[src/rtl/de2_70_ethernet_st_tx_arbiter.sv]
// Two-sink Avalon-ST packet arbiter with round-robin grant on SOP, stray-beat draining in idle
// and saturating packet/drop statistics.
module de2_70_ethernet_st_tx_arbiter #(
  parameter int unsigned DATA_W  = 32,
  parameter int unsigned EMPTY_W = 2,
  parameter int unsigned CNT_W   = 16
) (
  input  logic               clk,
  input  logic               reset,

  input  logic               in0_valid,
  output logic               in0_ready,
  input  logic [DATA_W-1:0]  in0_data,
  input  logic               in0_error,
  input  logic               in0_startofpacket,
  input  logic               in0_endofpacket,
  input  logic [EMPTY_W-1:0] in0_empty,

  input  logic               in1_valid,
  output logic               in1_ready,
  input  logic [DATA_W-1:0]  in1_data,
  input  logic               in1_error,
  input  logic               in1_startofpacket,
  input  logic               in1_endofpacket,
  input  logic [EMPTY_W-1:0] in1_empty,

  output logic               out_valid,
  input  logic               out_ready,
  output logic [DATA_W-1:0]  out_data,
  output logic               out_error,
  output logic               out_startofpacket,
  output logic               out_endofpacket,
  output logic [EMPTY_W-1:0] out_empty,
  output logic               out_channel,

  output logic [CNT_W-1:0]   pkt_cnt0,
  output logic [CNT_W-1:0]   pkt_cnt1,
  output logic [CNT_W-1:0]   drop_cnt,
  output logic               busy
);

  typedef enum logic [1:0] {StIdle, StGrant0, StGrant1} state_e;

  state_e state_q, state_d;
  logic   last_grant_q, last_grant_d;

  logic sop0, sop1, done0, done1, stray0, stray1;

  assign sop0   = in0_valid & in0_startofpacket;
  assign sop1   = in1_valid & in1_startofpacket;
  assign done0  = (state_q == StGrant0) & in0_valid & out_ready & in0_endofpacket;
  assign done1  = (state_q == StGrant1) & in1_valid & out_ready & in1_endofpacket;
  assign stray0 = (state_q == StIdle) & in0_valid & ~in0_startofpacket;
  assign stray1 = (state_q == StIdle) & in1_valid & ~in1_startofpacket;

  always_ff @(posedge clk) begin
    if (reset) begin
      state_q      <= StIdle;
      last_grant_q <= 1'b1;
    end else begin
      state_q      <= state_d;
      last_grant_q <= last_grant_d;
    end
  end

  always_comb begin
    state_d      = state_q;
    last_grant_d = last_grant_q;
    case (state_q)
      StIdle: begin
        // On a tie the sink that did not win last time is served.
        if (sop0 && sop1) state_d = last_grant_q ? StGrant0 : StGrant1;
        else if (sop0)    state_d = StGrant0;
        else if (sop1)    state_d = StGrant1;
      end
      StGrant0: if (done0) begin
        state_d      = StIdle;
        last_grant_d = 1'b0;
      end
      StGrant1: if (done1) begin
        state_d      = StIdle;
        last_grant_d = 1'b1;
      end
      default: state_d = StIdle;
    endcase
  end

  always_comb begin
    out_valid         = 1'b0;
    out_data          = '0;
    out_error         = 1'b0;
    out_startofpacket = 1'b0;
    out_endofpacket   = 1'b0;
    out_empty         = '0;
    out_channel       = last_grant_q;
    in0_ready         = 1'b0;
    in1_ready         = 1'b0;
    busy              = 1'b0;
    case (state_q)
      StIdle: begin
        in0_ready = stray0 & ~reset;
        in1_ready = stray1 & ~reset;
      end
      StGrant0: begin
        out_valid         = in0_valid & ~reset;
        out_data          = in0_data;
        out_error         = in0_error;
        out_startofpacket = in0_startofpacket;
        out_endofpacket   = in0_endofpacket;
        out_empty         = in0_empty;
        out_channel       = 1'b0;
        in0_ready         = out_ready & ~reset;
        busy              = 1'b1;
      end
      StGrant1: begin
        out_valid         = in1_valid & ~reset;
        out_data          = in1_data;
        out_error         = in1_error;
        out_startofpacket = in1_startofpacket;
        out_endofpacket   = in1_endofpacket;
        out_empty         = in1_empty;
        out_channel       = 1'b1;
        in1_ready         = out_ready & ~reset;
        busy              = 1'b1;
      end
      default: ;
    endcase
  end

  function automatic logic [CNT_W-1:0] sat_add(input logic [CNT_W-1:0] cnt,
                                               input logic [1:0] inc);
    logic [CNT_W:0] sum;
    sum = {1'b0, cnt} + (CNT_W+1)'(inc);
    return sum[CNT_W] ? {CNT_W{1'b1}} : sum[CNT_W-1:0];
  endfunction

  always_ff @(posedge clk) begin
    if (reset) begin
      pkt_cnt0 <= '0;
      pkt_cnt1 <= '0;
      drop_cnt <= '0;
    end else begin
      pkt_cnt0 <= sat_add(pkt_cnt0, {1'b0, done0});
      pkt_cnt1 <= sat_add(pkt_cnt1, {1'b0, done1});
      drop_cnt <= sat_add(drop_cnt, {1'b0, stray0} + {1'b0, stray1});
    end
  end

endmodule

[config.mk]
export PLATFORM = ihp-sg13g2
export DESIGN_NAME = de2_70_ethernet_st_tx_arbiter
export DESIGN_NICKNAME = d
export VERILOG_FILES = /design/src/rtl/de2_70_ethernet_st_tx_arbiter.sv
export SDC_FILE = /design/constraint.sdc
export NUM_CORES = 1
export LEC_CHECK = 0
export ABC_AREA = 1
export BUFFER_PORTS_ARGS = -buffer_cell sg13g2_buf_4
export CORE_MARGIN = 22
export CORE_UTILIZATION = 43
export DETAILED_ROUTE_END_ITERATION = 6
export HOLD_SLACK_MARGIN = 0.08
export PLACE_DENSITY = 0.74
export SKIP_CTS_REPAIR_TIMING = 1
export SYNTH_ARGS = -nofsm -noshare
export SYNTH_HDL_FRONTEND = slang
export SYNTH_SLANG_ARGS = --single-unit
export TNS_END_PERCENT = 5
[constraint.sdc]
create_clock -name clk -period 2.2 [get_ports clk]
set_input_delay 0 -clock clk [delete_from_list [all_inputs] [get_ports clk]]
set_output_delay 0 -clock clk [all_outputs]
set_load 0.05 [all_outputs]
==> run_results.csv, run 1 <==
group,metric,value,unit
cts,cts_inserted_buffers,9,
sta,final.period_utilization,93.89,%
synth,synth_top_area_share,46.16,%
route,vias_per_cell,4.906,
synth,syn_inst,394,
sta,drv_fanout,0,
cts,htreeDepth,3,
die,die_width,156.2,um
setup_path,rrSetupSlack,0.13,ns
sta,hold_viol,0,
synth,synth_most_common_cell,"inv_1",
final_layout,layout-drive-gt1-share,29.96,%
grt,top_usage_layer,"Metal2",
grt,grt_max_degree,9,
die,die_area,0.02440,mm2
place,gp_congestion,0.6237,
sta,holdWs,0.1103,ns
cts,tritoncts,"built",
final_layout,nNetsFinal,747,
hold_path,hold_end,"state_q[1]",
grt,antenna_found_initial,0,
grt,globalRoute.totalOverflow,0,
synth,synthTopCellsByCount,"inv_1 (72), a21oi_1 (59), nand2_1 (55)",
synth,yosysTopAreaCell,"dfrbpq_1",
setup_path,crit_fanout,4,
synth,synth.area.top_cells,"dfrbpq_1 (46%), a21oi_1 (9.9%), o21ai_1 (8.4%)",
sta,skew,0.004029,ns
synth,synth_seq_cells,51,
die,die_y,156.2,um
synth,ys.flop_type,"dfrbpq_1",
sta,finalMaxSlewViolations,0,
cts,root_buffer,"buf_4",
hold_path,hold_depth,5,
place,dpl-instance-area,0.008337,mm2
pwr,power_density,269.8,mW/mm2
cts,clk_pin_slew,0.05,ns
grt,grt_usage,8.479,%
place,place.port_buffers,168,
sta,rsz0062_at_grt,"yes",
setup_path,crit_path_end_kind,"flip-flop",
setup_path,r2r-end,"pkt_cnt0[12]",
sta,fin_ws,0.1344,ns
grt,grt_use_metal3,13.70,%
setup_path,rr_worst_depth,17,
pwr,p_leak,0.2840,uW
final_layout,area_growth,62.22,%
final_layout,diodes,0,
die,coreArea,0.01226,mm2
final_layout,fillers,604,
flow_run,max-cap-violations,0,
synth,syn-cell-area,0.005412,mm2
sta,fmax,484.1,MHz
grt,grt_pass1_wl,22.94,mm
sta,finalSetupViolCount,0,
route,drc,0,
setup_path,arrival,2.17,ns
setup_path,critical_path_required,2.30,ns
sta,fin_crit,2.066,ns
cts,clock-sinks,51,
route,drt-initial-drc-count,114,
synth,ys_warn_count,1,
setup_path,cp-start-kind,"flip-flop",
pwr,ir_drop,5.512,mV
sta,tightest_slew,0.1721,ns
die,tapCellCount,0,
synth,ys_seq_area_share,46.16,%
place,dp_slack,0.05016,ns
route,first_pass_iters,5,
setup_path,path_class,"flip-flop to flip-flop",
route,vias,3292,
sta,relSlewSlack,93.14,%
die,start_util,44.15,%
setup_path,r2r-start,"state_q[0]",
final_layout,stdcell_area,0.008780,mm2
grt,grt_pass1_vias,3184,
grt,grtUsagemetal2,21.09,%
status,outcome,"finished, final reports clean",
final_layout,multi_input_area,0.002428,mm2
grt,use_metal4,0,%
hold_path,hp-class,"input port to flip-flop",
route,ant_nets,0,
route,wl_per_cell,23.79,um
final_layout,seq_area,0.002500,mm2
place,dp_hpwl,13.60,mm
synth,avgSynthCellArea,13.74,um2
synth,synth_cell_type_count,22,
setup_path,cp-startpoint,"state_q[0]",
hold_path,worstHoldStart,"in1_startofpacket",
die,rows,29,
die,pin_count,169,
cts,insertion_delay,0.23,ns
cts,clk_path_buf_depth,2,
route,drt_wl_total,15.97,mm
[critical path, cell delays in order (launching register included)]
cell	delay, ns
dfrbpq_2	0.21
inv_2	0.03
nor2_2	0.05
nand4_1	0.12
nor2b_1	0.10
nand4_1	0.15
nor3_2	0.16
nand3_1	0.16
nor3_2	0.15
nand3_1	0.17
buf_1	0.10
buf_1	0.07
buf_1	0.06
buf_1	0.07
buf_1	0.08
buf_2	0.08
xnor2_1	0.09
a21oi_1	0.07
[flip-flops by register name, summed over array words and instances, names as in the netlist]
| signal | count |
|---|---|
| drop_cnt | 16 |
| pkt_cnt0 | 16 |
| pkt_cnt1 | 16 |
| state_q | 2 |
| last_grant_q | 1 |
[report_power, final]
group          total [uW]  switching, uW  internal [uW]
sequential           1280           7.72           1270
clock                 356            198            158
combinational         732            462            270
[area by class of cell]
| type | count | share of cell area, % |
|---|---|---|
| clock buffers | 9 | 1.488 |
| flip-flops and latches | 51 | 28.48 |
| repair buffers | 229 | 33.37 |
| clock inverters | 5 | 0.3100 |
| tie cells | 51 | 4.216 |
| multi-input cells | 254 | 27.65 |
| inverters | 72 | 4.484 |
[worst max-delay path by stage]
stage                               to  depth (start not counted)
after floorplan           pkt_cnt0[10]                         13
after global placement     drop_cnt[7]                         12
after detailed placement   pkt_cnt0[0]                         13
after CTS                  pkt_cnt0[6]                         13
after global routing       pkt_cnt1[9]                         13
final                     pkt_cnt0[12]                         17
[per-stage QoR]
step	utilization (%)	total power, uW	std cells	setup TNS (ns)
2_1_floorplan	-	1703	444	-0.1139
3_3_place_gp	68.00	2009	629	0
3_5_place_dp	68.00	2020	629	0
4_1_cts	69.29	2376	643	-0.08755
5_1_grt	71.61	2459	671	-0.8160
6_report	71.61	2369	671	0
[placed cells by master (no fill, tap or decap), drive strengths merged, types with 5 or more instances in the layout]
cell type	count
a21oi	59
nand2	55
nand2b	15
nor2	15
tiehi	51
nor3	9
buf	235
nand4	7
nor2b	5
xnor2	23
nand3	10
o21ai	50
inv	77
dfrbpq	51
[routing by layer]
metal / wire length, um / vias to the layer above
Metal4: 222 / 2
Metal1: - / 1805
Metal3: 7354 / 54
Metal2: 8359 / 1431
Metal5: 28 / -
[cell families after synthesis]
| logic type | share of synthesized area, % |
|---|---|
| buffers and inverters | 9.454 |
| xor gates and xnor gates | 6.705 |
| DFF | 46.16 |
| AOI/OAI and AO/OA | 18.67 |
| other | 0.1341 |
| and+or+nand+nor | 18.87 |
No activity file was read; power rests on OpenSTA's default activity.
==> run 2, diff against run 1 <==
CELL_PAD_IN_SITES_DETAIL_PLACEMENT = 1   (was unset)
CELL_PAD_IN_SITES_GLOBAL_PLACEMENT = 1   (was unset)
CORE_ASPECT_RATIO = 1.5   (was unset)
CORE_UTILIZATION = 31   (was 43)
PLACE_DENSITY = 0.73   (was 0.74)
==> run 2 against run 1 <==
Design area increased by 0.33%. First-iteration DRC count decreased by 7.0%. Fmax about the same. Register-to-register slack about the same. Sequential share of layout area decreased by 0.094 points. Critical path depth decreased by 2.
==> run_results.csv, run 2 (synthesized netlist as in run 1, its figures left out) <==
group,metric,value,unit
final_layout,stdcell_area,0.008809,mm2
sta,drv_fanout,0,
sta,final.period_utilization,93.86,%
final_layout,fillers,1257,
die,pin_count,169,
route,metal4WireLength,186,um
setup_path,path_cells,"inv_1, nor2_2, nand4_1, buf_2, nor2b_2, nand4_1, nor3_2, nand3_1, nor3_2, nand3_1, nor3_2, nand3_1, buf_4, buf_2, a21oi_1",
sta,finalSetupViolCount,0,
setup_path,arrival,2.11,ns
pwr,p_sw,709.9,uW
final_layout,final_util,51.61,%
route,vias,3256,
cts,clock-sinks,51,
sta,fin_crit,2.065,ns
place,dpl-instance-area,0.008343,mm2
pwr,clkPwrFrac,21.3,%
route,drc,0,
grt,antenna_found_initial,0,
place,place.port_buffers,168,
route,drt-initial-drc-count,106,
grt,grt_pass1_wl,25.11,mm
pwr,finalPower,2568,uW
sta,skew,0.002713,ns
die,start_util,31.71,%
die,die_y,205.8,um
setup_path,cp-start-kind,"flip-flop",
route,drt-metal2-wl,8.946,mm
route,wl_per_cell,25.88,um
sta,hold_viol,0,
grt,grt_pass1_vias,3348,
final_layout,layout.cells.most_common,"buf_4",
sta,fmax,484.3,MHz
route,ant_nets,0,
setup_path,crit_fanout,7,
status,outcome,"finished, final reports clean",
final_layout,seq_area,0.002500,mm2
final_layout,nNetsFinal,740,
die,tapCellCount,0,
cts,cts_inserted_buffers,9,
pwr,ir_drop,4.394,mV
final_layout,area_growth,62.76,%
die,rows,42,
die,die_area,0.03126,mm2
pwr,p_leak,0.5106,uW
cts,tritoncts,"built",
grt,globalRoute.totalOverflow,0,
final_layout,reg.largest.list,"drop_cnt x16, pkt_cnt0 x16, pkt_cnt1 x16",
cts,root_buffer,"buf_8",
route,wl_metal3,8.050,mm
pwr,power_density,291.5,mW/mm2
final_layout,diodes,0,
pwr,pwr-share-comb,28.6,%
cts,htreeDepth,3,
setup_path,path_class,"flip-flop to flip-flop",
grt,grt_usage,7.408,%
die,die_width,151.9,um
place,dp_hpwl,14.81,mm
grt,grt_max_degree,9,
route,vias_per_cell,4.904,
cts,clk_path_buf_depth,2,
setup_path,critical_path_required,2.25,ns
route,first_pass_iters,4,
pwr,power_frac_seq,50.1,%
setup_path,rrSetupSlack,0.14,ns
final_layout,layout_common_cells,"buf_4 (171), inv_1 (77), a21oi_1 (58)",
final_layout,layout-drive-gt1-share,30.87,%
cts,insertion_delay,0.18,ns
sta,finalMaxSlewViolations,0,
sta,tightest_slew,0.1934,ns
pwr,intPower,1858,uW
setup_path,cpPeakStageDelay,0.20,ns
cts,clk_pin_slew,0.03,ns
pwr,switching_share,27.64,%
place,gp_congestion,0.6574,
flow_run,max-cap-violations,0,
setup_path,crit_path_top_delay_cell,"dfrbpq_2",
sta,relSlewSlack,92.29,%
die,coreArea,0.01707,mm2
final_layout,multi_input_area,0.002437,mm2
sta,holdWs,0.1265,ns
setup_path,crit_path_end_kind,"flip-flop",
route,drt_wl_total,17.18,mm
hold_path,hp-class,"input port to flip-flop",
-- run 2: changes by cell type in the layout (fill, tap and decap cells not counted), sizes merged --
| cell | change |
|---|---|
| buf | -5 |
| dlygate4sd3 | -2 |
-- run 2: layout make-up --
class	count	share of cell area (%)
flip-flops and latches	51	28.38
clock buffers	9	2.410
repair buffers	222	32.58
clock inverters	5	0.3090
inverters	72	4.449
tie cells	51	4.202
multi-input cells	254	27.66
-- run 2: stage by stage --
step / cells / setup TNS, ns / worst slack, ns
after floorplan: 444 / -0.1139 / -0.01139
after global placement: 630 / -1.172 / -0.1060
after detailed placement: 630 / -1.724 / -0.1516
after CTS: 644 / -1.985 / -0.1675
after global routing: 664 / -0.3908 / -0.03505
final: 664 / 0 / 0.1352
-- run 2: per-layer routing --
metal   share of wire (%)  up-vias  track usage, %
Metal1                  -     1795               -
Metal2                 52     1432           18.29
Metal3                 47       29           12.01
Metal4                1.1        0          0.1336
Metal5                  0        -               0
-- run 2: final timing paths --
kind	end	start	cells after the start
hold / removal	state_q[0]	in0_startofpacket	5
setup reg to reg	pkt_cnt1[6]	state_q[1]	15
setup / recovery	pkt_cnt1[6]	state_q[1]	15
hold reg to reg	drop_cnt[15]	drop_cnt[15]	2
-- run 2: critical path: cells and delay by family (launching register included) --
kind                   cells  cell delay [ns]
AO/OA/AOI/OAI              1             0.08
AND/OR/NAND/NOR           10             1.29
buffers and inverters      4             0.36
flip-flops                 1             0.20
-- run 2: power groups by stage --
stage / clock network [uW] / logic (uW) / registers [uW]
CTS: 564 / 731 / 1290
finish: 546 / 734 / 1290
global placement: 0 / 718 / 1300
floorplan: 0 / 393 / 1310
global route: 604 / 782 / 1290
detailed placement: 0 / 727 / 1300
==> run 3, diff against run 2 <==
BUFFER_PORTS_ARGS = unset   (was -buffer_cell sg13g2_buf_4)
CORE_UTILIZATION = 41   (was 31)
DONT_BUFFER_PORTS = 1   (was unset)
==> run 3 against run 2 <==
The flow now finishes with violations (hold timing). Critical path depth fell by 1. Global-route usage rose by 0.079 points. Utilization fell by 2.2 points. Routed wire length fell by 16%. Die area fell by 19%. Sequential power barely moved. Fmax fell by 1.4%. Register-to-register slack got worse by 0.03 ns. Sequential share of layout area rose by 10 points. Hold slack got worse by 0.25 ns. Final cell count fell by 23%. Clock power barely moved.
==> run_results.csv, run 3 (synthesized netlist as in run 1, its figures left out) <==
group,metric,value,unit
route,drt_wl_total,14.48,mm
place,place.port_buffers,0,
grt,grt_pass1_wl,20.64,mm
route,drc,0,
setup_path,arrival,2.14,ns
setup_path,crit_path_top_delay_cell,"dfrbpq_2",
sta,tns,0,ns
cts,clk_path_buf_depth,2,
place,dp_slack,-0.08041,ns
pwr,clkPwrFrac,23.5,%
route,ant_nets,0,
route,vias,2730,
sta,finalSetupViolCount,0,
die,tapCellCount,0,
sta,relSlewSlack,74.85,%
place,dp_hpwl,11.77,mm
final_layout,layout-drive-gt1-share,6.483,%
pwr,p_sw,653.9,uW
route,vias_per_cell,5.363,
pwr,pwr-share-comb,21.1,%
pwr,power_frac_seq,55.4,%
setup_path,path_buf_inv,3,
cts,clk_pin_slew,0.03,ns
status,outcome,"complete, but fails checks",
die,start_util,41.34,%
pwr,p_leak,0.3823,uW
sta,fin_crit,2.094,ns
cts,htreeDepth,3,
setup_path,crit_fanout,5,
flow_run,max-cap-violations,0,
cts,insertion_delay,0.18,ns
sta,rsz0062_at_grt,"yes",
route,wl_metal3,6.472,mm
sta,fmax,477.5,MHz
die,die_y,184.7,um
cts,cts_inserted_buffers,9,
grt,grt_max_degree,52,
route,drt-initial-drc-count,105,
final_layout,diodes,0,
pwr,switching_share,28.13,%
route,first_pass_iters,4,
sta,skew,0.005032,ns
hold_path,hp-class,"input port to flip-flop",
setup_path,path_class,"flip-flop to flip-flop",
sta,finalMaxSlewViolations,0,
grt,grt_usage,7.486,%
setup_path,cpPeakStageDelay,0.20,ns
grt,antenna_found_initial,0,
final_layout,reg.largest.list,"drop_cnt x16, pkt_cnt0 x16, pkt_cnt1 x16",
setup_path,critical_path_required,2.25,ns
die,coreArea,0.01309,mm2
final_layout,layout.cells.most_common,"inv_1",
sta,fin_ws,0.1057,ns
route,wl_per_cell,28.45,um
final_layout,layout_common_cells,"inv_1 (77), a21oi_1 (59), buf_1 (56)",
final_layout,final_util,49.42,%
sta,final.period_utilization,95.20,%
sta,drv_fanout,0,
sta,holdWs,-0.1248,ns
cts,root_buffer,"buf_8",
sta,hold_viol,45,
pwr,intPower,1670,uW
setup_path,path_cells,"inv_1, nor2_2, nand4_1, buf_2, nor2b_2, nand4_1, nor3_2, nand3_1, nor3_2, nand3_1, nor3_2, nand3_1, buf_2, a21oi_1",
sta,tightest_slew,0.6305,ns
setup_path,cp-start-kind,"flip-flop",
final_layout,multi_input_area,0.002420,mm2
setup_path,crit_path_end_kind,"flip-flop",
die,die_area,0.02546,mm2
final_layout,seq_area,0.002502,mm2
route,metal4WireLength,44,um
status,violations,"hold timing",
grt,globalRoute.totalOverflow,0,
pwr,finalPower,2324,uW
final_layout,fillers,981,
pwr,ir_drop,2.207,mV
setup_path,critical-path-top-delay-family,"simple AND/OR/NAND/NOR gates",
die,pin_count,169,
route,drt-metal2-wl,7.963,mm
die,rows,37,
pwr,power_density,359.2,mW/mm2
place,gp_congestion,0.6400,
final_layout,area_growth,19.54,%
cts,clock-sinks,51,
final_layout,nNetsFinal,585,
cts,tritoncts,"built",
grt,grt_pass1_vias,2768,
die,die_width,137.8,um
==> run 3: cell count changes in the layout (fill, tap and decap cells not counted), moves of 2 or more <==
cell | previous run | this run
nor2_1 | 10 | 12
nor2_2 | 5 | 3
buf_1 | 45 | 56
buf_4 | 171 | 2
dlygate4sd3_1 | 1 | 4
==> run 3: area by class of cell <==
type | count | area share, %
Sequential cell | 51 | 38.67
Inverter | 72 | 6.057
Clock inverter | 5 | 0.4206
Multi-Input combinational cell | 254 | 37.41
Timing Repair Buffer | 67 | 8.441
Clock buffer | 9 | 3.281
Tie cell | 51 | 5.721
==> run 3: path summary, 6_finish.rpt <==
kind         slack, ns      endpoint         start  cells after the start
max               0.11   pkt_cnt1[9]    state_q[1]                     14
min              -0.12  pkt_cnt0[13]         reset                      1
max reg2reg       0.11   pkt_cnt1[9]    state_q[1]                     14
min reg2reg       0.41  last_grant_q  last_grant_q                      3
==> run 3: metrics by stage <==
stage | instance area, um2 | instances
after floorplan | 5775 | 444
after global placement | 5975 | 471
after detailed placement | 5975 | 471
after CTS | 6214 | 485
after global routing | 6470 | 509
final | 6470 | 509
==> run 3: per-layer routing <==
layer | track usage [%] | up-vias | share of wire [%]
Metal1 | - | 1474 | -
Metal2 | 19.76 | 1239 | 55
Metal3 | 11.32 | 17 | 45
Metal4 | 0.03756 | 0 | 0.30
Metal5 | 0 | - | 0
==> run 3: power groups by stage <==
stage               sequential [uW]  clock [uW]  combinational, uW
floorplan                      1310           0                393
global placement               1300           0                470
detailed placement             1300           0                477
CTS                            1280         565                478
global route                   1290         595                524
finish                         1290         546                491
